<file path="config.mk">
export PLATFORM = asap7
export DESIGN_NAME = mitchell_mult_scheduler
export DESIGN_NICKNAME = d
export VERILOG_FILES = /design/src/rtl/mitchell_pkg.sv /design/src/rtl/mitchell_encoder_k.sv /design/src/rtl/mitchell_mult_scheduler.sv
export SDC_FILE = /design/constraint.sdc
export NUM_CORES = 1
export LEC_CHECK = 0
export BUFFER_PORTS_ARGS = -buffer_cell BUFx4_ASAP7_75t_R
export CAP_MARGIN = 20
export CORE_ASPECT_RATIO = 0.7
export CORE_MARGIN = 2.5
export CORE_UTILIZATION = 40
export CORNER = BC
export CTS_CLUSTER_SIZE = 10
export DETAILED_ROUTE_END_ITERATION = 6
export PLACE_DENSITY = 0.65
export SLEW_MARGIN = 40
export SYNTH_ARGS = -nofsm -noshare
export SYNTH_HDL_FRONTEND = slang
export SYNTH_HIERARCHICAL = 1
export SYNTH_MINIMUM_KEEP_SIZE = 0
export SYNTH_SLANG_ARGS = --single-unit
export TNS_END_PERCENT = 30
</file>
<file path="constraint.sdc">
# times in ps, capacitances in fF
create_clock -name clk -period 230 [get_ports clk]
set_input_delay 46 -clock clk [delete_from_list [all_inputs] [get_ports clk]]
set_output_delay 46 -clock clk [all_outputs]
set_load 5 [all_outputs]
</file>
<file path="src/rtl/mitchell_pkg.sv">
// Shared widths and stage payload for the Mitchell log-multiplier scheduler.
// Operand, mantissa and requester sizes are fixed here for the whole slice.
package mitchell_pkg;

    localparam int N        = 8;
    localparam int LOG_N    = 3;
    localparam int K        = 5;
    localparam int NREQ     = 2;
    localparam int LOG_NREQ = 1;

    localparam int CHAR_W  = LOG_N + 1;
    localparam int LOG_W   = LOG_N + K + 1;
    localparam int Z_W     = 2 * N;
    // Room for {1,mant} shifted by the largest characteristic a CHAR_W field can hold.
    localparam int SHIFT_W = K + (1 << CHAR_W);

    typedef struct packed {
        logic                valid;
        logic [LOG_NREQ-1:0] id;
        logic                zero;
        logic [LOG_W-1:0]    logVal;
    } stage_t;

endpackage

</file>
<file path="src/rtl/mitchell_encoder_k.sv">
// Mitchell log encoder: leading-one position plus the K truncated bits below it.
// Purely combinational; a zero operand yields charac=0, mant=0 and is flagged upstream.
module mitchell_encoder_k
    import mitchell_pkg::*;
(
    input  logic [N-1:0]     operand,
    output logic [LOG_N-1:0] charac,
    output logic [K-1:0]     mant
);

    always_comb begin
        charac = '0;
        for (int i = 0; i < N; i++) begin
            if (operand[i]) charac = LOG_N'(i);
        end
    end

    // Move the leading one to bit N-1, then keep the K bits right beneath it.
    assign mant = K'((operand << (LOG_N'(N - 1) - charac)) >> (N - 1 - K));

endmodule

</file>
<file path="src/rtl/mitchell_mult_scheduler.sv">
// Round-robin scheduler feeding one 3-stage Mitchell multiplier (encode, add, decode).
// The whole pipeline freezes while a presented result is not taken.
module mitchell_mult_scheduler
    import mitchell_pkg::*;
(
    input  logic                clk,
    input  logic                rst_n,
    input  logic [NREQ-1:0]     req_valid,
    output logic [NREQ-1:0]     req_ready,
    input  logic [NREQ*N-1:0]   req_a,
    input  logic [NREQ*N-1:0]   req_b,
    output logic                res_valid,
    input  logic                res_ready,
    output logic [Z_W-1:0]      res_z,
    output logic [LOG_NREQ-1:0] res_id
);

    // Handshake: a request transfers when req_valid[i] && req_ready[i] at a rising edge;
    // a requester holds valid and operands until then. res_valid, res_z, res_id stay
    // stable until res_valid && res_ready, which is when the result is consumed.

    logic [1:0]          syncFf;
    logic                rstDone;
    logic                stall;
    logic                accept;
    logic                found;
    logic [LOG_NREQ-1:0] ptr;
    logic [LOG_NREQ-1:0] scanIdx;
    logic [LOG_NREQ-1:0] grantIdx;
    logic [NREQ-1:0]     grantVec;
    logic [N-1:0]        opA;
    logic [N-1:0]        opB;
    logic [LOG_N-1:0]    charA;
    logic [LOG_N-1:0]    charB;
    logic [K-1:0]        mantA;
    logic [K-1:0]        mantB;
    stage_t              s1;
    logic [LOG_W-1:0]    s1LogB;
    stage_t              s2;
    logic [CHAR_W-1:0]   decChar;
    logic [SHIFT_W-1:0]  shifted;
    logic [Z_W-1:0]      decZ;

    // Release is synchronised so no request is taken on a partial reset edge.
    always_ff @(posedge clk or negedge rst_n) begin
        if (!rst_n) syncFf <= '0;
        else        syncFf <= {syncFf[0], 1'b1};
    end

    assign rstDone = syncFf[1];
    assign stall   = res_valid && !res_ready;

    always_comb begin
        found    = 1'b0;
        grantIdx = ptr;
        scanIdx  = '0;
        for (int off = 0; off < NREQ; off++) begin
            scanIdx = ptr + LOG_NREQ'(off);
            if (!found && req_valid[scanIdx]) begin
                found    = 1'b1;
                grantIdx = scanIdx;
            end
        end
    end

    assign grantVec  = found ? (NREQ'(1) << grantIdx) : '0;
    assign accept    = found && rstDone && !stall;
    assign req_ready = accept ? grantVec : '0;

    always_ff @(posedge clk or negedge rst_n) begin
        if (!rst_n)      ptr <= '0;
        else if (accept) ptr <= grantIdx + LOG_NREQ'(1);
    end

    assign opA = req_a[grantIdx*N +: N];
    assign opB = req_b[grantIdx*N +: N];

    mitchell_encoder_k encA (.operand(opA), .charac(charA), .mant(mantA));
    mitchell_encoder_k encB (.operand(opB), .charac(charB), .mant(mantB));

    always_ff @(posedge clk or negedge rst_n) begin
        if (!rst_n) begin
            s1     <= '0;
            s1LogB <= '0;
        end else if (!stall) begin
            s1.valid <= accept;
            if (accept) begin
                s1.id     <= grantIdx;
                s1.zero   <= (opA == '0) || (opB == '0);
                s1.logVal <= {1'b0, charA, mantA};
                s1LogB    <= {1'b0, charB, mantB};
            end
        end
    end

    always_ff @(posedge clk or negedge rst_n) begin
        if (!rst_n) begin
            s2 <= '0;
        end else if (!stall) begin
            s2.valid  <= s1.valid;
            s2.id     <= s1.id;
            s2.zero   <= s1.zero;
            s2.logVal <= s1.logVal + s1LogB;
        end
    end

    // Antilog: {1,mant} scaled by 2^(charac-K); low bits fall off for small characteristics.
    assign decChar = s2.logVal[LOG_W-1:K];
    assign shifted = {{(SHIFT_W-K-1){1'b0}}, 1'b1, s2.logVal[K-1:0]} << decChar;
    assign decZ    = s2.zero ? '0 : Z_W'(shifted >> K);

    always_ff @(posedge clk or negedge rst_n) begin
        if (!rst_n) begin
            res_valid <= 1'b0;
            res_z     <= '0;
            res_id    <= '0;
        end else if (!stall) begin
            res_valid <= s2.valid;
            res_z     <= decZ;
            res_id    <= s2.id;
        end
    end

endmodule

</file>
<file path="asap7_excerpts/config.mk">
# Excerpt of asap7/config.mk
# The design's config.mk overrides what is set with ?=.
export DONT_USE_CELLS          = *x1p*_ASAP7* *xp*_ASAP7*
export DONT_USE_CELLS          += SDF* ICG*
export IO_PLACER_H             ?= M4
export IO_PLACER_V             ?= M5
export PLACE_DENSITY ?= 0.60
export MIN_ROUTING_LAYER       ?= M2
export MIN_CLK_ROUTING_LAYER   ?= M4
export MAX_ROUTING_LAYER       ?= M7
</file>
<file path="asap7_excerpts/tech.lef">
# Excerpt of asap7/lef/asap7_tech_1x_201209.lef
LAYER M1
  TYPE ROUTING ;
  DIRECTION VERTICAL ;
  PITCH 0.036 ;
  WIDTH 0.018 ;
END M1
LAYER M2
  TYPE ROUTING ;
  DIRECTION HORIZONTAL ;
  WIDTH 0.018 ;
  PITCH 0.045 0.036 ;
END M2
LAYER M3
  TYPE ROUTING ;
  DIRECTION VERTICAL ;
  PITCH 0.036 ;
  WIDTH 0.018 ;
END M3
LAYER M4
  TYPE ROUTING ;
  DIRECTION HORIZONTAL ;
  PITCH 0.048 ;
  WIDTH 0.024 ;
END M4
LAYER M5
  TYPE ROUTING ;
  DIRECTION VERTICAL ;
  PITCH 0.048 ;
  WIDTH 0.024 ;
END M5
LAYER M6
  TYPE ROUTING ;
  DIRECTION HORIZONTAL ;
  PITCH 0.064 ;
  WIDTH 0.032 ;
END M6
LAYER M7
  TYPE ROUTING ;
  DIRECTION VERTICAL ;
  PITCH 0.064 ;
  WIDTH 0.032 ;
  TYPE ROUTING ;
  DIRECTION VERTICAL ;
END M7
# Excerpt of asap7/lef/asap7sc7p5t_28_R_1x_220121a.lef
SITE asap7sc7p5t
  CLASS CORE ;
  SIZE 0.054 BY 0.270 ;
END asap7sc7p5t
</file>
<file path="asap7_excerpts/setRC.tcl">
# Excerpt of asap7/setRC.tcl
# kohm/um and fF/um, for estimates until the routed wires are extracted.
set_layer_rc -layer M2 -resistance 4.62311E-02 -capacitance 1.84542E-01
set_layer_rc -layer M3 -resistance 3.63251E-02 -capacitance 1.53955E-01
set_layer_rc -layer M4 -resistance 2.03083E-02 -capacitance 1.89434E-01
set_layer_rc -layer M5 -resistance 1.93005E-02 -capacitance 1.71593E-01
set_layer_rc -layer M6 -resistance 1.18619E-02 -capacitance 1.76146E-01
set_layer_rc -layer M7 -resistance 1.25311E-02 -capacitance 1.47030E-01
set_wire_rc -signal -resistance 3.23151E-02 -capacitance 1.73323E-01
set_wire_rc -clock -resistance 5.13971E-02 -capacitance 1.44549E-01
</file>
<file path="asap7_excerpts/cells.lib">
/* Parts of the Liberty data used for synthesis and timing (excerpt, values as in the source).
   Cells: for some kinds of gate, the type with the most total area after synthesis (run 1). Some
   cells of the worst setup path after synthesis (run 1) are included. Delay tables are given for
   some arcs of that path. The other tables are samples, cut to their first index points. All files
   have the units and conditions of the first. Everything else is left out. */
/* asap7/lib/NLDM/asap7sc7p5t_AO_RVT_FF_nldm_211120.lib.gz */
library (asap7sc7p5t_AO_RVT_FF_nldm_211120) {
  delay_model : table_lookup;
  capacitive_load_unit (1,ff);
  leakage_power_unit : "1pW";
  time_unit : "1ps";
  voltage_unit : "1V";
  nom_temperature : 0;
  nom_voltage : 0.77;
  operating_conditions (PVT_0P77V_0C) {
    process : 1;
    temperature : 0;
    voltage : 0.77;
  }
  lu_table_template (delay_template_7x7_x1) {
    variable_1 : input_net_transition;
    variable_2 : total_output_net_capacitance;
  }
  power_lut_template (power_template_7x7_x1) {
    variable_1 : input_transition_time;
    variable_2 : total_output_net_capacitance;
  }
  cell (AO21x1_ASAP7_75t_R) {
    area : 0.08748;
    leakage_power () {
      value : 82.0151;
    }
    pin (Y) {
      direction : output;
      function : "(A1 * A2) + (B)";
      max_capacitance : 46.08;
      internal_power () {
        related_pin : "B";
        when : "(!A1 * !A2)";
        rise_power (power_template_7x7_x1) {
          index_1 ("5, 10");
          index_2 ("0.72, 1.44");
          values ( \
            "0.124563, 0.130423", \
            "0.118582, 0.123404" \
          );
        }
      }
    }
    pin (A1) {
      direction : input;
      capacitance : 0.620008;
      rise_capacitance : 0.620008;
      fall_capacitance : 0.611597;
    }
    pin (A2) {
      direction : input;
      capacitance : 0.634173;
      rise_capacitance : 0.634173;
      fall_capacitance : 0.634001;
    }
    pin (B) {
      direction : input;
      capacitance : 0.634463;
      rise_capacitance : 0.626818;
      fall_capacitance : 0.634463;
    }
  }
  cell (AOI21x1_ASAP7_75t_R) {
    area : 0.11664;
    pin (Y) {
      direction : output;
      function : "(!A1 * !B) + (!A2 * !B)";
      max_capacitance : 23.04;
      timing () {
        related_pin : "A1";
        timing_sense : negative_unate;
        timing_type : combinational;
        cell_rise (delay_template_7x7_x1) {
          index_1 ("5, 10, 20, 40, 80, 160, 320");
          index_2 ("0.36, 0.72, 1.44, 2.88, 5.76, 11.52, 23.04");
          values ( \
            "5.96814, 7.00437, 8.97875, 12.7661, 20.1556, 34.7842, 63.9627", \
            "6.90835, 8.06032, 10.0689, 13.8955, 21.3279, 36.0135, 65.1987", \
            "8.19471, 9.52115, 11.8893, 16.1288, 23.6446, 38.3999, 67.5834", \
            "10.0914, 11.7436, 14.5985, 19.5889, 28.0893, 42.9824, 72.2318", \
            "12.8026, 14.9031, 18.5292, 24.7752, 35.0048, 51.9836, 82.2085", \
            "16.9301, 19.694, 24.4606, 32.3027, 45.0723, 65.3918, 100.019", \
            "23.0616, 26.7893, 33.0203, 43.1364, 59.5542, 85.3671, 126.967" \
          );
        }
      }
    }
    pin (A1) {
      direction : input;
      capacitance : 1.23979;
      rise_capacitance : 1.22328;
      fall_capacitance : 1.23979;
    }
    pin (A2) {
      direction : input;
      capacitance : 1.08977;
      rise_capacitance : 1.08884;
      fall_capacitance : 1.08977;
    }
    pin (B) {
      direction : input;
      capacitance : 1.24162;
      rise_capacitance : 1.24162;
      fall_capacitance : 1.23913;
    }
  }
}
/* asap7/lib/NLDM/asap7sc7p5t_INVBUF_RVT_FF_nldm_220122.lib.gz */
library (asap7sc7p5t_INVBUF_RVT_FF_nldm_211120) {
  lu_table_template (delay_template_7x7_x1) {
    variable_1 : input_net_transition;
    variable_2 : total_output_net_capacitance;
  }
  cell (BUFx6f_ASAP7_75t_R) {
    area : 0.1458;
    pin (Y) {
      direction : output;
      function : "A";
      max_capacitance : 184.32;
      timing () {
        related_pin : "A";
        timing_sense : positive_unate;
        timing_type : combinational;
        cell_rise (delay_template_7x7_x1) {
          index_1 ("5, 10, 20, 40, 80, 160, 320");
          index_2 ("2.88, 5.76, 11.52, 23.04, 46.08, 92.16, 184.32");
          values ( \
            "11.1796, 12.8783, 15.8158, 21.211, 31.6714, 52.4367, 93.878", \
            "12.7552, 14.4453, 17.3573, 22.7503, 33.1754, 54.0266, 95.4381", \
            "15.2904, 17.0001, 19.9247, 25.3504, 35.7968, 56.5456, 97.9057", \
            "18.7636, 20.5212, 23.5191, 28.9429, 39.4394, 60.216, 101.649", \
            "23.2679, 25.1298, 28.2278, 33.6601, 44.03, 64.9119, 106.453", \
            "28.7549, 30.8306, 34.1025, 39.6278, 50.11, 70.8639, 112.367", \
            "34.8474, 37.2272, 40.9109, 46.8083, 57.3144, 77.7961, 119.399" \
          );
        }
      }
    }
    pin (A) {
      direction : input;
      capacitance : 1.33316;
      rise_capacitance : 1.33316;
      fall_capacitance : 1.32962;
    }
  }
  cell (INVx2_ASAP7_75t_R) {
    area : 0.05832;
    pin (Y) {
      direction : output;
      function : "!A";
      max_capacitance : 92.16;
      timing () {
        related_pin : "A";
        timing_sense : negative_unate;
        timing_type : combinational;
        cell_rise (delay_template_7x7_x1) {
          index_1 ("5, 10, 20, 40, 80, 160, 320");
          index_2 ("1.44, 2.88, 5.76, 11.52, 23.04, 46.08, 92.16");
          values ( \
            "4.89116, 6.83512, 10.7036, 18.2808, 33.4802, 63.7118, 124.294", \
            "6.27745, 8.52927, 12.3304, 19.9639, 35.1223, 65.3697, 125.889", \
            "8.25895, 11.2629, 15.8389, 23.4689, 38.5453, 68.7406, 129.233", \
            "10.978, 14.9511, 21.1601, 30.3434, 45.7047, 75.9444, 136.188", \
            "14.7425, 20.1642, 28.4331, 40.8575, 59.4439, 89.9515, 150.031", \
            "20.3441, 27.3995, 38.5863, 55.3843, 80.322, 117.479, 178.268", \
            "28.7247, 38.2065, 52.6754, 75.2637, 109.333, 159.068, 234.122" \
          );
        }
      }
    }
    pin (A) {
      direction : input;
      capacitance : 1.32045;
      rise_capacitance : 1.31949;
      fall_capacitance : 1.32045;
    }
  }
}
/* asap7/lib/NLDM/asap7sc7p5t_SIMPLE_RVT_FF_nldm_211120.lib.gz */
library (asap7sc7p5t_SIMPLE_RVT_FF_nldm_250407) {
  cell (AND2x2_ASAP7_75t_R) {
    area : 0.08748;
    cell_leakage_power : 91.3895;
    leakage_power () {
      value : 91.3895;
    }
    pin (Y) {
      direction : output;
      function : "(A * B)";
      max_capacitance : 92.16;
    }
    pin (A) {
      direction : input;
      capacitance : 0.565527;
      rise_capacitance : 0.565527;
      fall_capacitance : 0.554236;
    }
    pin (B) {
      direction : input;
      capacitance : 0.577011;
      rise_capacitance : 0.576139;
      fall_capacitance : 0.577011;
    }
  }
  cell (OR2x2_ASAP7_75t_R) {
    area : 0.08748;
    cell_leakage_power : 106.799;
    leakage_power () {
      value : 106.799;
    }
    pin (Y) {
      direction : output;
      function : "(A) + (B)";
      max_capacitance : 92.16;
    }
    pin (A) {
      direction : input;
      capacitance : 0.574119;
      rise_capacitance : 0.561511;
      fall_capacitance : 0.574119;
    }
    pin (B) {
      direction : input;
      capacitance : 0.572042;
      rise_capacitance : 0.572042;
      fall_capacitance : 0.571471;
    }
  }
}
/* asap7/lib/NLDM/asap7sc7p5t_SEQ_RVT_FF_nldm_220123.lib */
library (asap7sc7p5t_SEQ_RVT_FF_nldm_220123) {
  power_lut_template (passive_power_template_7x1) {
    variable_1 : input_transition_time;
  }
  cell (DFFASRHQNx1_ASAP7_75t_R) {
    area : 0.37908;
    leakage_power () {
      value : 190.671;
    }
    pin (QN) {
      direction : output;
      function : "IQN";
      max_capacitance : 46.08;
    }
    pin (CLK) {
      direction : input;
      capacitance : 0.503152;
      rise_capacitance : 0.503152;
      fall_capacitance : 0.502958;
      internal_power () {
        when : "(!D * !RESETN * !SETN * !QN)";
        rise_power (passive_power_template_7x1) {
          index_1 ("5, 10, 20");
          values ( \
            "0.3345, 0.32966, 0.324972" \
          );
        }
      }
    }
    pin (D) {
      direction : input;
      capacitance : 0.623429;
      rise_capacitance : 0.623429;
      fall_capacitance : 0.620511;
    }
    pin (RESETN) {
      direction : input;
      capacitance : 0.802909;
      rise_capacitance : 0.802909;
      fall_capacitance : 0.800303;
    }
    pin (SETN) {
      direction : input;
      capacitance : 1.16446;
      rise_capacitance : 1.16211;
      fall_capacitance : 1.16446;
    }
    ff (IQN,IQNN) {
      clear : "!SETN";
      clocked_on : "CLK";
      next_state : "!D";
      preset : "!RESETN";
    }
  }
}
</file>
Yosys cells after proc, flatten, opt, wreduce, memory -nomap -nowiden
Cells that the tools add are included.
{"block": "totals", "n_memories": 0, "romBits": 0, "in_bits": 37, "register_bits": 52, "mem_bits_rw": 0, "latchBits": 0, "word_cells": 63}
{"block": "op_classes", "n_mul": 0, "eq_ne": 0, "n_addsub": 5, "div": 0, "magnitude_cmp": 2, "n_shift": 6, "reduce_logical": 11, "n_bitwise": 1, "n_mux": 24}
{"operator": "3-bit 2-to-1 mux", "count": 12}
{"operator": "16-bit by 5-bit indexed part select with 8-bit output", "count": 2}
{"operator": "6-bit by 4-bit << shifter with 21-bit output", "count": 1}
{"operator": "8-bit logical NOT", "count": 2}
{"operator": "16-bit 2-to-1 mux", "count": 1}
{"operator": "8-bit by 3-bit << shifter with 7-bit output", "count": 2}
{"operator": "8-bit by 8-bit adder with 9-bit output", "count": 1}
{"operator": "1-bit 2-to-1 mux", "count": 9}
{"operator": "3-bit subtractor (first input constant)", "count": 2}
{"operator": "1-bit logical AND", "count": 4}
{"operator": "1-bit by 2-bit less-than comparator with 1-bit output (second input constant)", "count": 2}
{"operator": "2-bit 2-to-1 mux", "count": 2}
{"operator": "1-bit logical NOT", "count": 3}
{"operator": "1-bit adder (second input constant)", "count": 2}
{"operator": "2-bit AND reduction", "count": 1}
{"operator": "1-bit by 1-bit << shifter with 2-bit output (first input constant)", "count": 1}
{"operator": "1-bit logical OR", "count": 1}
{"operator": "1-bit NOT", "count": 1}

Logic depth before layout (Yosys ltp)
Gate-level depths: netlist (run 1).
{"block": "depth", "ltp_word": 16, "ltp_mapped": 14, "mapped_depth_nobuf": 12}

Modules after synthesis
Netlist (run 1), hierarchy kept.
{"mod": "mitchell_mult_scheduler", "n_inst": 1, "area_each_um2": 46.335, "cells_each": 334}
{"mod": "mitchell_encoder_k", "n_inst": 2, "area_each_um2": 4.534, "cells_each": 45}

Worst setup path after synthesis (run 1)
OpenSTA, ideal clock, no wires.
{"block": "synth_timing", "path_kind": "input to register", "startpoint": "input port req_valid[1]", "endpoint": "register s1LogB[0]", "setup_slack_ps": -20.7, "setup_time_ps": 14.7, "arrival_time_ps": 235.9, "required_ps": 215.3, "stages": 12, "n_path_buf": 1, "cell_sequence": "INVx2 -> MAJx2 -> BUFx6f -> OR2x2 -> OAI21x1 -> INVx1 -> NOR2x1 -> AOI21x1 -> AO21x1 -> AO22x1 -> AND2x2 -> OA21x2"}
{"block": "synth_via", "elab_cells_between_ends": 22, "classes_between": "add/sub: 1; shift: 2; mux: 14; reduce/logical: 5"}
{"element": "from (decl)", "line_no": "mitchell_mult_scheduler.sv:8", "text": "input logic [NREQ-1:0] req_valid,"}
{"element": "1-bit 2-to-1 mux (implied by the code) (2 in a row)", "line_no": "mitchell_mult_scheduler.sv:59", "text": "if (!found && req_valid[scanIdx]) begin"}
{"element": "1-bit 2-to-1 mux", "line_no": "mitchell_mult_scheduler.sv:59"}
{"element": "1-bit logical NOT", "line_no": "mitchell_mult_scheduler.sv:59"}
{"element": "1-bit logical AND *", "line_no": "mitchell_mult_scheduler.sv:59"}
{"element": "1-bit 2-to-1 mux *", "line_no": "mitchell_mult_scheduler.sv:59"}
{"element": "16-bit by 5-bit indexed part select with 8-bit output *", "line_no": "mitchell_mult_scheduler.sv:76", "text": "assign opB = req_b[grantIdx*N +: N];"}
{"element": "net opB[4]", "line_no": "mitchell_mult_scheduler.sv:32", "text": "logic [N-1:0] opB;"}
{"element": "3-bit 2-to-1 mux (4 in a row)", "line_no": "mitchell_encoder_k.sv:14", "text": "if (operand[i]) charac = LOG_N'(i);"}
{"element": "3-bit subtractor", "line_no": "mitchell_encoder_k.sv:19", "text": "assign mant = K'((operand << (LOG_N'(N - 1) - charac)) >> (N - 1 - K));"}
{"element": "8-bit by 3-bit << shifter with 7-bit output *", "line_no": "mitchell_encoder_k.sv:19"}
{"element": "net mantB[0]", "line_no": "mitchell_mult_scheduler.sv:36", "text": "logic [K-1:0] mantB;"}
{"element": "to (signal assigned)", "line_no": "mitchell_mult_scheduler.sv:91", "text": "s1LogB <= {1'b0, charB, mantB};"}
{"element": "to (decl)", "line_no": "mitchell_mult_scheduler.sv:38", "text": "logic [LOG_W-1:0] s1LogB;"}
Mark *: on every way through the listed nets, which the timed path passes. The rest lies on a longest branch. The select of a mux whose other input is x is not followed.
A chain may end at the register's enable or synchronous reset.

Worst setup path after layout (run 1)
{"block": "layout_timing", "startpoint": "register ptr", "endpoint": "register s1LogB[0]"}
{"block": "layout_via", "elab_chain_len": 16, "elab_cells_between_ends": 23, "classes_between": "add/sub: 2; shift: 2; mux: 14; reduce/logical: 5"}
{"element": "from (decl)", "line_no": "mitchell_mult_scheduler.sv:27", "text": "logic [LOG_NREQ-1:0] ptr;"}
{"element": "from (signal assigned)", "line_no": "mitchell_mult_scheduler.sv:72", "text": "else if (accept) ptr <= grantIdx + LOG_NREQ'(1);"}
{"element": "1-bit 2-to-1 mux (implied by the code) (2 in a row)", "line_no": "mitchell_mult_scheduler.sv:59"}
{"element": "1-bit 2-to-1 mux", "line_no": "mitchell_mult_scheduler.sv:59"}
{"element": "1-bit logical NOT", "line_no": "mitchell_mult_scheduler.sv:59"}
{"element": "1-bit logical AND", "line_no": "mitchell_mult_scheduler.sv:59"}
{"element": "1-bit 2-to-1 mux *", "line_no": "mitchell_mult_scheduler.sv:59"}
{"element": "16-bit by 5-bit indexed part select with 8-bit output *", "line_no": "mitchell_mult_scheduler.sv:76"}
{"element": "net opB[1]", "line_no": "mitchell_mult_scheduler.sv:32"}
{"element": "1-bit 2-to-1 mux", "line_no": "mitchell_encoder_k.sv:14"}
{"element": "3-bit 2-to-1 mux (6 in a row)", "line_no": "mitchell_encoder_k.sv:14"}
{"element": "3-bit subtractor", "line_no": "mitchell_encoder_k.sv:19"}
{"element": "8-bit by 3-bit << shifter with 7-bit output *", "line_no": "mitchell_encoder_k.sv:19"}
{"element": "net mantB[0]", "line_no": "mitchell_mult_scheduler.sv:36"}
Marked as above.

The excerpt's cells in the synthesized netlist (run 1)
{"cell_type": "DFFASRHQNx1", "count": 52, "area_um2": 19.712}
{"cell_type": "AO21x1", "count": 45, "area_um2": 3.937}
{"cell_type": "OR2x2", "count": 33, "area_um2": 2.887}
{"cell_type": "AND2x2", "count": 30, "area_um2": 2.624}
{"cell_type": "AOI21x1", "count": 12, "area_um2": 1.400}
{"cell_type": "BUFx6f", "count": 6, "area_um2": 0.875}
{"cell_type": "INVx2", "count": 4, "area_um2": 0.233}
{"cell_type": "types not in the excerpt (31)", "count": 242, "area_um2": 23.736}
{"cell_type": "all cells", "count": 424, "area_um2": 55.404}

Cell delays on the worst setup path before layout (run 1)
OpenSTA, ideal clock, no wires.
{"block": "synth_launch", "path_kind": "input to register", "port_arrival_ps": 46.0}
{"cell_type": "INVx2", "pins": "A -> Y", "edge_in_out": "fall -> rise", "in_slew_ps": 0.0, "load_fF": 1.24, "arc_delay_ps": 3.3, "t_out_ps": 49.3}
{"cell_type": "MAJx2", "pins": "B -> Y", "edge_in_out": "rise -> rise", "in_slew_ps": 3.9, "load_fF": 5.34, "arc_delay_ps": 24.5, "t_out_ps": 73.8}
{"cell_type": "BUFx6f", "pins": "A -> Y", "edge_in_out": "rise -> rise", "in_slew_ps": 20.6, "load_fF": 5.71, "arc_delay_ps": 17.1, "t_out_ps": 90.9}
{"cell_type": "OR2x2", "pins": "B -> Y", "edge_in_out": "rise -> rise", "in_slew_ps": 9.4, "load_fF": 1.38, "arc_delay_ps": 14.8, "t_out_ps": 105.6}
{"cell_type": "OAI21x1", "pins": "B -> Y", "edge_in_out": "rise -> fall", "in_slew_ps": 7.7, "load_fF": 1.25, "arc_delay_ps": 8.3, "t_out_ps": 113.9}
{"cell_type": "INVx1", "pins": "A -> Y", "edge_in_out": "fall -> rise", "in_slew_ps": 10.8, "load_fF": 4.75, "arc_delay_ps": 17.8, "t_out_ps": 131.7}
{"cell_type": "NOR2x1", "pins": "A -> Y", "edge_in_out": "rise -> fall", "in_slew_ps": 30.1, "load_fF": 2.49, "arc_delay_ps": 18.2, "t_out_ps": 149.9}
{"cell_type": "AOI21x1", "pins": "A1 -> Y", "edge_in_out": "fall -> rise", "in_slew_ps": 21.3, "load_fF": 4.74, "arc_delay_ps": 21.3, "t_out_ps": 171.2}
{"cell_type": "AO21x1", "pins": "A2 -> Y", "edge_in_out": "rise -> rise", "in_slew_ps": 32.5, "load_fF": 0.45, "arc_delay_ps": 16.7, "t_out_ps": 187.9}
{"cell_type": "AO22x1", "pins": "A2 -> Y", "edge_in_out": "rise -> rise", "in_slew_ps": 6.9, "load_fF": 1.21, "arc_delay_ps": 18.2, "t_out_ps": 206.2}
{"cell_type": "AND2x2", "pins": "B -> Y", "edge_in_out": "rise -> rise", "in_slew_ps": 12.0, "load_fF": 0.61, "arc_delay_ps": 15.1, "t_out_ps": 221.3}
{"cell_type": "OA21x2", "pins": "A1 -> Y", "edge_in_out": "rise -> rise", "in_slew_ps": 6.1, "load_fF": 0.62, "arc_delay_ps": 14.7, "t_out_ps": 235.9}
{"block": "synth_capture", "arrival_time_ps": 235.9, "required_ps": 215.3, "setup_slack_ps": -20.7}

==> impl_metrics.yaml, run 1 <==
cts:
  number_of_buffers_on_the_longest_clock_path: 2
  cts.root.buffer_cell: "BUFx4"
  clk_pin_slew_worst_paths_ps: 22
  number_of_clock_sinks: 52
  clk-insertion-delay-late_ps: 45
  tritoncts: "built"
  cts_made_buffers: 5
  cts-htree-levels: 2
timing:
  timing_max_transition_violations_final: 0
  fin_skew_ps: 2.77
  worstMarginPinSlew_ps: 116
  final_min_period_over_clock_period_pct: 110
  final.setup.worst_slack_ps: -22.2
  totalNegativeSetupSlack_ps: -222
  timing.max_slew.rel_slack_pct: 63.7
  period_needed_ps: 252
  setup_violations: 15
  hold_viol_final: 0
  max_clock_freq_mhz: 3960
  grt_setup_unrepaired: "yes"
floorplan:
  num_rows: 35
  start_util_pct: 41.9
  fp.dieW_um: 19.1
  ioPinCount: 57
  dieArea_um2: 283
  floorplan.die.height_um: 14.8
  core_area_um2: 132
finish:
  final_net_count: 628
  final.fill_count: 716
  mostFrequentLayoutCell: "BUFx3"
  share_of_the_core_filled_with_cells_pct: 54.4
  mostFrequentLayoutCells: "BUFx3 (62), BUFx4 (59), TIEHIx1 (53)"
  syn_to_final_growth_pct: 29.7
  multiInputGateArea_um2: 32.3
  ff_latch_area_um2: 19.7
  post_route_cells_drive_above_1_share_pct: 47.7
  antenna_cells: 0
detailed_routing:
  antenna_left: 0
  first_iter_violations: 119
  avgViaCountPerCell: 6.69
  totalWireLength_um: 1250
  m4_length_um: 116
  drt-m2-wl_um: 516
  drcViolationCount: 0
  drt-wirelength-per-cell_um: 1.89
  detailroute.wirelength.m3_um: 553
  routed.top_layer: "M5"
  vias: 4421
  drt-pass1-iter-count: 4
placed_design:
  io_buffers: 56
  post-dp-hpwl_um: 999
  final_estimated_routing_congestion_in_global_placement: 0.545
synthesis:
  synth.yosys.warnings: 34
  synth_sequential_area_ratio_pct: 35.6
  yosys_register_bits: 52
  synthesis.area_per_instance_um2: 0.131
  synthFlopType: "DFFASRHQNx1"
  post_synth_num_cell_types: 38
  post_synth_instance_area_um2: 55.4
  syn-instance-count: 424
  synthArstFlopShare_pct: 100
critical_path:
  crit_family: "compound AO/OA/AOI/OAI gates"
  required_time_at_the_endpoint_of_the_critical_path_ps: 262
  critPathMaxStageDelay_ps: 51
  timing.setup.critical_path_class: "flop to flop"
  timing.critical_path.fanout_max: 7
  cp-end-kind: "flop"
  path_cells: "MAJx3, BUFx6f, BUFx3, OR2x2, AND2x4, INVx1, OA21x2, OA211x2, AO22x2, AND2x2, OA21x2"
  critical_path.startpoint_type: "flop"
  cp.arrival_ps: 284
  crit_buf_inv: 3
  worst_path_max_delay_cell: "DFFASRHQNx1"
  critical-path-top-cell-by-count: "OA21x2"
grt:
  grt_use_total_pct: 5.37
  grt_max_degree: 53
  grt.overflow.total: 0
  first_global_vias: 4042
  grt_first_pass_wirelength_um: 2030
status:
  failing_checks: "negative setup slack"
  outcome: "finished, violations left"
worst_hold_path:
  min_path_type: "primary input to asynchronous set/reset pin"
pwr:
  power-per-cell-area_mw_per_mm2: 33700
  irDropWorstVdd_v: 0.00805
  leakage_nw: 43.0
flow_run:
  timing.max_cap.violations: 0
[routing by layer]
layer,vias to the layer above,GRT usage [%]
M5,0,1.90
M2,2435,13.0
M3,224,9.49
M1,1709,-
M6,0,0
M4,53,1.88
M7,-,0
[final cells by class]
cell class | count | share of cell area [%]
multi-input combinational | 300 | 45.0
timing repair buffer | 123 | 16.6
tap | 70 | 2.84
sequential | 52 | 27.4
clock inverter | 1 | 0.122
inverter | 55 | 3.71
clock buffer | 7 | 1.06
tie | 53 | 3.23
[flip-flops by register name, indices dropped and copies added (netlist names)]
| name | count |
|---|---|
| ptr | 1 |
| syncFf | 2 |
| s1LogB | 8 |
| res_id | 1 |
| decChar | 4 |
| res_valid | 1 |
| s1 | 11 |
| s2 | 8 |
| res_z | 16 |
[cell usage after synthesis (2+ instances only)]
cell type / instances / area, um^2
AND2x2: 30 / 2.62
AND3x1: 14 / 1.22
AND4x1: 2 / 0.204
AND5x1: 2 / 0.233
AO211x2: 2 / 0.467
AO21x1: 45 / 3.94
AO21x2: 2 / 0.204
AO221x2: 4 / 0.642
AO22x1: 2 / 0.262
AO32x1: 2 / 0.233
AO32x2: 2 / 0.262
AOI21x1: 12 / 1.40
AOI22x1: 7 / 1.02
BUFx2: 10 / 0.729
BUFx6f: 6 / 0.875
DFFASRHQNx1: 52 / 19.7
INVx1: 47 / 2.06
INVx2: 4 / 0.233
INVx3: 4 / 0.292
MAJx2: 9 / 1.18
NAND2x1: 22 / 1.92
NOR2x1: 23 / 2.01
OA211x2: 11 / 1.28
OA21x2: 20 / 2.04
OA33x2: 2 / 0.292
OAI21x1: 14 / 1.63
OAI22x1: 10 / 1.46
OR2x2: 33 / 2.89
OR2x4: 7 / 0.816
OR3x1: 7 / 0.612
XNOR2x1: 2 / 0.350
XNOR2x2: 5 / 0.802
XOR2x2: 5 / 0.802
[kinds of logic (layout without fill, tap and decap cells)]
family,count (synthesis),after routing,share of synthesized area (%)
simple gates,140,140,22.6
flops,52,52,35.6
xor+xnor,12,12,3.53
compound gates,137,137,28.0
other cells,1,53,0.0789
fa+ha+maj,10,11,2.50
buf+inv,72,186,7.71
[worst reg2reg max path, delay by kind of cell (launching register included)]
kind	cells	stage delay [ps]
fa+ha+maj	1	33
flops	1	51
buf+inv	3	37
simple gates	3	48
compound gates	4	71
[final timing paths]
| path | start | end | slack (ps) | cells after the start |
|---|---|---|---|---|
| setup / recovery | ptr | s1LogB[0] | -22 | 11 |
| hold / removal | rst_n | res_z[11] | 9 | 1 |
| setup reg to reg | ptr | s1LogB[0] | -22 | 11 |
| hold reg to reg | syncFf[0] | syncFf[1] | 31 | 1 |
| max in group asynchronous | rst_n | s1[10] | 185 | 1 |
| min in group clk | res_ready | res_z[14] | 23 | 3 |
[power breakdown]
| group | total (mW) | internal, mW | switching, mW |
|---|---|---|---|
| combinational | 1.58 | 0.838 | 0.745 |
| sequential | 0.649 | 0.507 | 0.142 |
| clock | 0.191 | 0.0804 | 0.110 |
| total | 2.42 | 1.43 | 0.997 |
[through the flow]
step / total power [mW] / cell area, um^2 / cells / worst slack [ps] / hold WS, ps
finish: 2.42 / 71.9 / 661 / -22.2 / 8.69
global route: 2.52 / 71.9 / 661 / -28.7 / 11.2
floorplan: 1.87 / 57.8 / 476 / -18.4 / 29.1
CTS: 2.42 / 71.6 / 660 / -22.2 / 17.8
detailed placement: 2.19 / 68.8 / 642 / -45.3 / 31.6
global placement: 2.18 / 68.8 / 642 / -42.5 / 31.3
[what timing repair did]
| item | 4_1_cts | 5_1_grt |
|---|---|---|
| gates cloned | 1 | 0 |
| pin swaps | 23 | 23 |
| endpoints found under the setup margin | 14 | 18 |
| gates resized for setup | 26 | 3 |
| setup buffers | 9 | 1 |
| hold buffers | 0 | 0 |
No activity file was read; power rests on OpenSTA's default activity.
==> run 2, diff against run 1 <==
--- a/config.mk
+++ b/config.mk
@@ -13,7 +13,7 @@
 export CORNER = BC
 export CTS_CLUSTER_SIZE = 10
 export DETAILED_ROUTE_END_ITERATION = 6
-export PLACE_DENSITY = 0.65
+export PLACE_DENSITY = 0.68
 export SLEW_MARGIN = 40
 export SYNTH_ARGS = -nofsm -noshare
 export SYNTH_HDL_FRONTEND = slang
==> run 2 against run 1 <==
Against the previous run:
- the run still ends with negative setup slack unresolved
- count of clock-buffer cells in the layout grew 1
- die area is the same
- sequential share of layout area grew 0.061 points
- worst hold slack gained 0.64 ps
- cell area shrank 0.22%
- clock skew grew 0.15 ps
- utilization shrank 0.12 points
- critical path depth is the same
- total power grew 0.68%
- critical path type unchanged
- critical endpoint unchanged
- largest power group unchanged
==> impl_metrics.yaml, run 2 (synthesis gave the netlist of run 1 again) <==
finish:
  syn_to_final_growth_pct: 29.4
  final.fill_count: 696
  fin_cells: 658
  mostFrequentLayoutCells: "BUFx3 (60), BUFx4 (59), TIEHIx1 (53)"
  top_regs: "res_z: 16 flops, s1: 11 flops"
  final_net_count: 625
  mostFrequentLayoutCell: "BUFx3"
  antenna_cells: 0
  registers.top_by_ff_count: "res_z"
  number_of_flip_flops_under_the_largest_register_name: 16
  post_route_cells_drive_above_1_share_pct: 47.8
placed_design:
  final_estimated_routing_congestion_in_global_placement: 0.542
  post-dp-hpwl_um: 978
  io_buffers: 56
  dpl.cell_count: 643
floorplan:
  core_area_um2: 132
  num_rows: 35
  ioPinCount: 57
  dieArea_um2: 283
  start_util_pct: 41.9
  floorplan.die.height_um: 14.8
  fp.dieW_um: 19.1
critical_path:
  required_time_at_the_endpoint_of_the_critical_path_ps: 263
  worst_setup_path_endpoint: "s1LogB[0]"
  critical_path.startpoint_type: "flop"
  timing.critical_path.fanout_max: 7
  worstSetupStartpoint: "ptr"
  critical_path.reg2reg.endpoint: "s1LogB[0]"
  cp-end-kind: "flop"
  ff2ff_setup_slack_ps: -22
  timing.setup.critical_path_class: "flop to flop"
  worst_r2r_startpoint: "ptr"
  cp.arrival_ps: 285
  worstRegToRegCells: 11
timing:
  grt_setup_unrepaired: "yes"
  final.setup.worst_slack_ps: -21.9
  totalNegativeSetupSlack_ps: -194
  timing_max_transition_violations_final: 0
  hold_viol_final: 0
  holdWs_ps: 9.33
  worstMarginPinSlew_ps: 136
  period_needed_ps: 252
  final_min_period_over_clock_period_pct: 110
  fin_skew_ps: 2.91
  timing.max_slew.rel_slack_pct: 57.5
  max_clock_freq_mhz: 3970
  setup_violations: 14
cts:
  hold_buffers: 0
  tritoncts: "built"
  cts_made_buffers: 5
  number_of_buffers_on_the_longest_clock_path: 2
  cts-htree-levels: 2
  cts.root.buffer_cell: "BUFx4"
  clk_pin_slew_worst_paths_ps: 21
  number_of_clock_sinks: 52
  clk-insertion-delay-late_ps: 45
grt:
  grt_first_pass_wirelength_um: 1980
  grt.overflow.total: 0
  grt_use_total_pct: 5.16
  first_global_vias: 4001
  grt_max_degree: 53
pwr:
  fraction_of_power_consumed_by_sequential_logic_pct: 26.7
  power_switching_share_pct: 40.1
  power-per-cell-area_mw_per_mm2: 34000
  power.net_switching_mw: 0.979
  power.clock.fraction_pct: 9.8
  irDropWorstVdd_v: 0.00784
  p_total_mw: 2.44
  power.share.combinational_pct: 63.5
  leakage_nw: 42.9
  internal_power_mw: 1.46
status:
  outcome: "finished, violations left"
  failing_checks: "negative setup slack"
detailed_routing:
  drt-m2-wl_um: 476
  drt-wirelength-per-cell_um: 1.82
  drcViolationCount: 0
  totalWireLength_um: 1200
  detailroute.wirelength.m3_um: 569
  first_iter_violations: 101
  vias: 4380
  antenna_left: 0
  m4_length_um: 119
  avgViaCountPerCell: 6.66
  drt-pass1-iter-count: 4
worst_hold_path:
  min_path_type: "primary input to asynchronous set/reset pin"
flow_run:
  timing.max_cap.violations: 0
## run 2: cell types whose count changed in the layout (fill, tap and decap cells not counted), sizes merged
cell and delta:
INV -1, MAJ +1, BUF -3
## run 2: cell type report
cell class | count | area [um^2] | area share, %
Tap cell | 70 | 2.04 | 2.85
Tie cell | 53 | 2.32 | 3.23
Inverter | 55 | 2.74 | 3.82
Multi-Input combinational cell | 301 | 32.2 | 45.0
Clock buffer | 8 | 1.15 | 1.61
Timing Repair Buffer | 119 | 11.5 | 16.0
Sequential cell | 52 | 19.7 | 27.5
## run 2: repair_timing
item	CTS	global route
cloned	2	0
resized for setup	26	4
pin swaps	20	16
setup endpoints to repair	15	18
setup buffers	4	1
## run 2: worst max-delay path: stages, from the launching register on
cell and delay (ps):
DFFASRHQNx1 55, BUFx3 20, MAJx2 26, BUFx3 17
OR2x2 18, AND2x4 15, INVx2 4, OA21x2 17
OA211x2 21, AO22x2 17, AND2x2 15, OA21x2 15
## run 2: stage by stage
stage               cell area [um^2]  util, %  setup WS [ps]
CTS                             71.5     54.1          -23.2
detailed placement              68.9     52.1          -42.5
finish                          71.7     54.2          -21.9
global route                    71.7     54.2          -27.5
floorplan                       57.8        -          -18.4
global placement                68.9     52.1          -37.4
## run 2: worst min-delay path by stage
| stage | start | slack, ps | to | cells past startpoint |
|---|---|---|---|---|
| finish | rst_n | 9 | res_z[12] | 1 |
| floorplan | rst_n | 29 | decChar[0] | 0 |
| CTS | rst_n | 18 | res_z[12] | 1 |
| detailed placement | syncFf[0] | 31 | syncFf[1] | 1 |
| global route | rst_n | 12 | res_z[12] | 1 |
| global placement | syncFf[0] | 31 | syncFf[1] | 1 |
## run 2: metal layers
layer	part of all wire (%)	GRT usage (%)	up-vias
M7	0	0	-
M6	0	0	0
M5	2.7	1.13	0
M4	9.9	1.99	42
M3	47	9.70	247
M2	40	12.3	2387
M1	-	-	1704
## run 2: power by group through the flow
stage	clock (mW)	sequential (mW)	combinational, mW
2_1_floorplan	0	0.640	1.23
3_3_place_gp	0	0.660	1.50
3_5_place_dp	0	0.661	1.51
4_1_cts	0.240	0.653	1.55
5_1_grt	0.249	0.663	1.62
6_report	0.238	0.652	1.55
==> run 3, diff against run 2 <==
--- a/config.mk
+++ b/config.mk
@@ -9,12 +9,12 @@
 export CAP_MARGIN = 20
 export CORE_ASPECT_RATIO = 0.7
 export CORE_MARGIN = 2.5
-export CORE_UTILIZATION = 40
+export CORE_UTILIZATION = 45
 export CORNER = BC
 export CTS_CLUSTER_SIZE = 10
 export DETAILED_ROUTE_END_ITERATION = 6
-export PLACE_DENSITY = 0.68
-export SLEW_MARGIN = 40
+export PLACE_DENSITY = 0.74
+export SLEW_MARGIN = 20
 export SYNTH_ARGS = -nofsm -noshare
 export SYNTH_HDL_FRONTEND = slang
 export SYNTH_HIERARCHICAL = 1
==> run 3 against run 2 <==
Against the previous run:
- largest cell class unchanged
- via count increased by 0.78%
- critical path depth unchanged
- die area decreased by 7.8%
- cell area decreased by 0.96%
- sequential share of layout area increased by 0.27 points
- sequential power about the same
- clock power decreased by 21%
- the flow still finishes with violations (negative setup slack)
- worst hold slack improved by 3.8 ps
==> impl_metrics.yaml, run 3 (synthesis gave the netlist of run 1 again) <==
status:
  outcome: "finished, violations left"
  failing_checks: "negative setup slack"
timing:
  totalNegativeSetupSlack_ps: -219
  period_needed_ps: 252
  fin_skew_ps: 3.90
  final_min_period_over_clock_period_pct: 110
  grt_setup_unrepaired: "yes"
  hold_viol_final: 0
  worstMarginPinSlew_ps: 105
  max_clock_freq_mhz: 3960
  final.setup.worst_slack_ps: -22.4
  setup_violations: 16
  timing.max_slew.rel_slack_pct: 67.3
  timing_max_transition_violations_final: 0
floorplan:
  core_area_um2: 117
  ioPinCount: 57
  num_rows: 33
  floorplan.die.height_um: 14.3
  fp.dieW_um: 18.3
  start_util_pct: 47.2
  dieArea_um2: 261
pwr:
  internal_power_mw: 1.40
  fraction_of_power_consumed_by_sequential_logic_pct: 27.1
  power-per-cell-area_mw_per_mm2: 33800
  power_switching_share_pct: 41.5
  irDropWorstVdd_v: 0.00738
  power.net_switching_mw: 0.996
  power.share.combinational_pct: 65.1
  leakage_nw: 42.2
  power.clock.fraction_pct: 7.8
cts:
  clk-insertion-delay-late_ps: 45
  cts-htree-levels: 2
  cts_made_buffers: 5
  number_of_clock_sinks: 52
  number_of_buffers_on_the_longest_clock_path: 2
  tritoncts: "built"
  cts.root.buffer_cell: "BUFx4"
  clk_pin_slew_worst_paths_ps: 22
  hold_buffers: 0
grt:
  grt_use_total_pct: 5.83
  first_global_vias: 4095
  grt_max_degree: 53
  grt_first_pass_wirelength_um: 2020
  grt.overflow.total: 0
finish:
  registers.top_by_ff_count: "res_z"
  mostFrequentLayoutCell: "BUFx3"
  top_regs: "res_z: 16 flops, s1: 11 flops"
  mostFrequentLayoutCells: "BUFx3 (61), BUFx4 (60), TIEHIx1 (53)"
  share_of_the_core_filled_with_cells_pct: 60.5
  final_net_count: 625
  post_route_cells_drive_above_1_share_pct: 47.5
  number_of_flip_flops_under_the_largest_register_name: 16
  antenna_cells: 0
  final.fill_count: 636
  syn_to_final_growth_pct: 28.2
critical_path:
  timing.setup.critical_path_class: "flop to flop"
  timing.critical_path.fanout_max: 7
  critPathMaxStageDelay_ps: 54
  required_time_at_the_endpoint_of_the_critical_path_ps: 263
  cp-end-kind: "flop"
  cp.arrival_ps: 286
  worst_path_max_delay_cell: "DFFASRHQNx1"
  path_cells: "BUFx3, MAJx2, OR2x2, OAI21x1, INVx2, INVx2, AO21x2, OAI21x1, AO211x2, AO32x2, AO21x1"
  critical_path.startpoint_type: "flop"
detailed_routing:
  drt-pass1-iter-count: 3
  avgViaCountPerCell: 6.76
  drcViolationCount: 0
  totalWireLength_um: 1270
  drt-wirelength-per-cell_um: 1.94
  antenna_left: 0
  vias: 4414
  first_iter_violations: 90
placed_design:
  io_buffers: 56
  post-dp-hpwl_um: 1030
  final_estimated_routing_congestion_in_global_placement: 0.553
flow_run:
  timing.max_cap.violations: 0
worst_hold_path:
  min_path_type: "primary input to asynchronous set/reset pin"
-- run 3: cell type report --
type / count / area, um^2 / area share, %
clock inverters: 1 / 0.102 / 0.144
flip-flops and latches: 52 / 19.7 / 27.8
tie cells: 53 / 2.32 / 3.26
repair buffers: 119 / 11.4 / 16.0
clock buffers: 6 / 0.685 / 0.965
multi-input cells: 301 / 32.2 / 45.3
well taps: 66 / 1.92 / 2.71
inverters: 55 / 2.70 / 3.80
-- run 3: per-stage QoR --
stage / instances / worst slack (ps) / total power [mW] / instance area [um^2] / hold WS (ps)
global route: 653 / -30.0 / 2.49 / 71.0 / 12.1
finish: 653 / -22.4 / 2.40 / 71.0 / 13.1
global placement: 640 / -38.1 / 2.16 / 68.9 / 31.1
detailed placement: 640 / -41.8 / 2.18 / 68.9 / 31.7
CTS: 653 / -20.5 / 2.40 / 70.9 / 16.1
floorplan: 476 / -18.4 / 1.87 / 57.8 / 29.1
-- run 3: critical path, delay by kind of cell, from the launching register on --
kind	cells	cell delay, ps
compound gates	6	102
buf+inv	3	40
flops	1	54
fa+ha+maj	1	24
simple gates	1	19
-- run 3: power groups by stage --
stage               clock network, mW  registers [mW]  logic [mW]
finish                          0.187           0.650        1.56
global route                    0.198           0.662        1.63
CTS                             0.188           0.651        1.56
detailed placement                  0           0.660        1.52
global placement                    0           0.658        1.51
floorplan                           0           0.640        1.23
-- run 3: path summary, 6_finish.rpt --
path	start	end	slack [ps]	cells past startpoint
worst min register to register	syncFf[0]	syncFf[1]	32	1
max in group asynchronous	rst_n	syncFf[0]	186	1
worst max-delay path	ptr	s1[3]	-22	11
worst min-delay path	rst_n	res_z[4]	13	1
min in group clk	res_ready	res_z[14]	21	3
worst max register to register	ptr	s1[3]	-22	11
-- run 3: layer usage --
| metal | up-vias | wire (um) | GRT usage [%] |
|---|---|---|---|
| M7 | - | 0 | 0 |
| M6 | 0 | 0 | 0 |
| M5 | 0 | 71 | 2.42 |
| M4 | 49 | 138 | 1.93 |
| M3 | 258 | 585 | 10.9 |
| M2 | 2403 | 474 | 13.2 |
| M1 | 1704 | - | - |
-- run 3: what timing repair did --
item                       4_1_cts  5_1_grt
gates cloned                     2        0
setup endpoints to repair       15       18
pin swaps                       24       14
setup buffers                    4        0
resized for setup               20        3
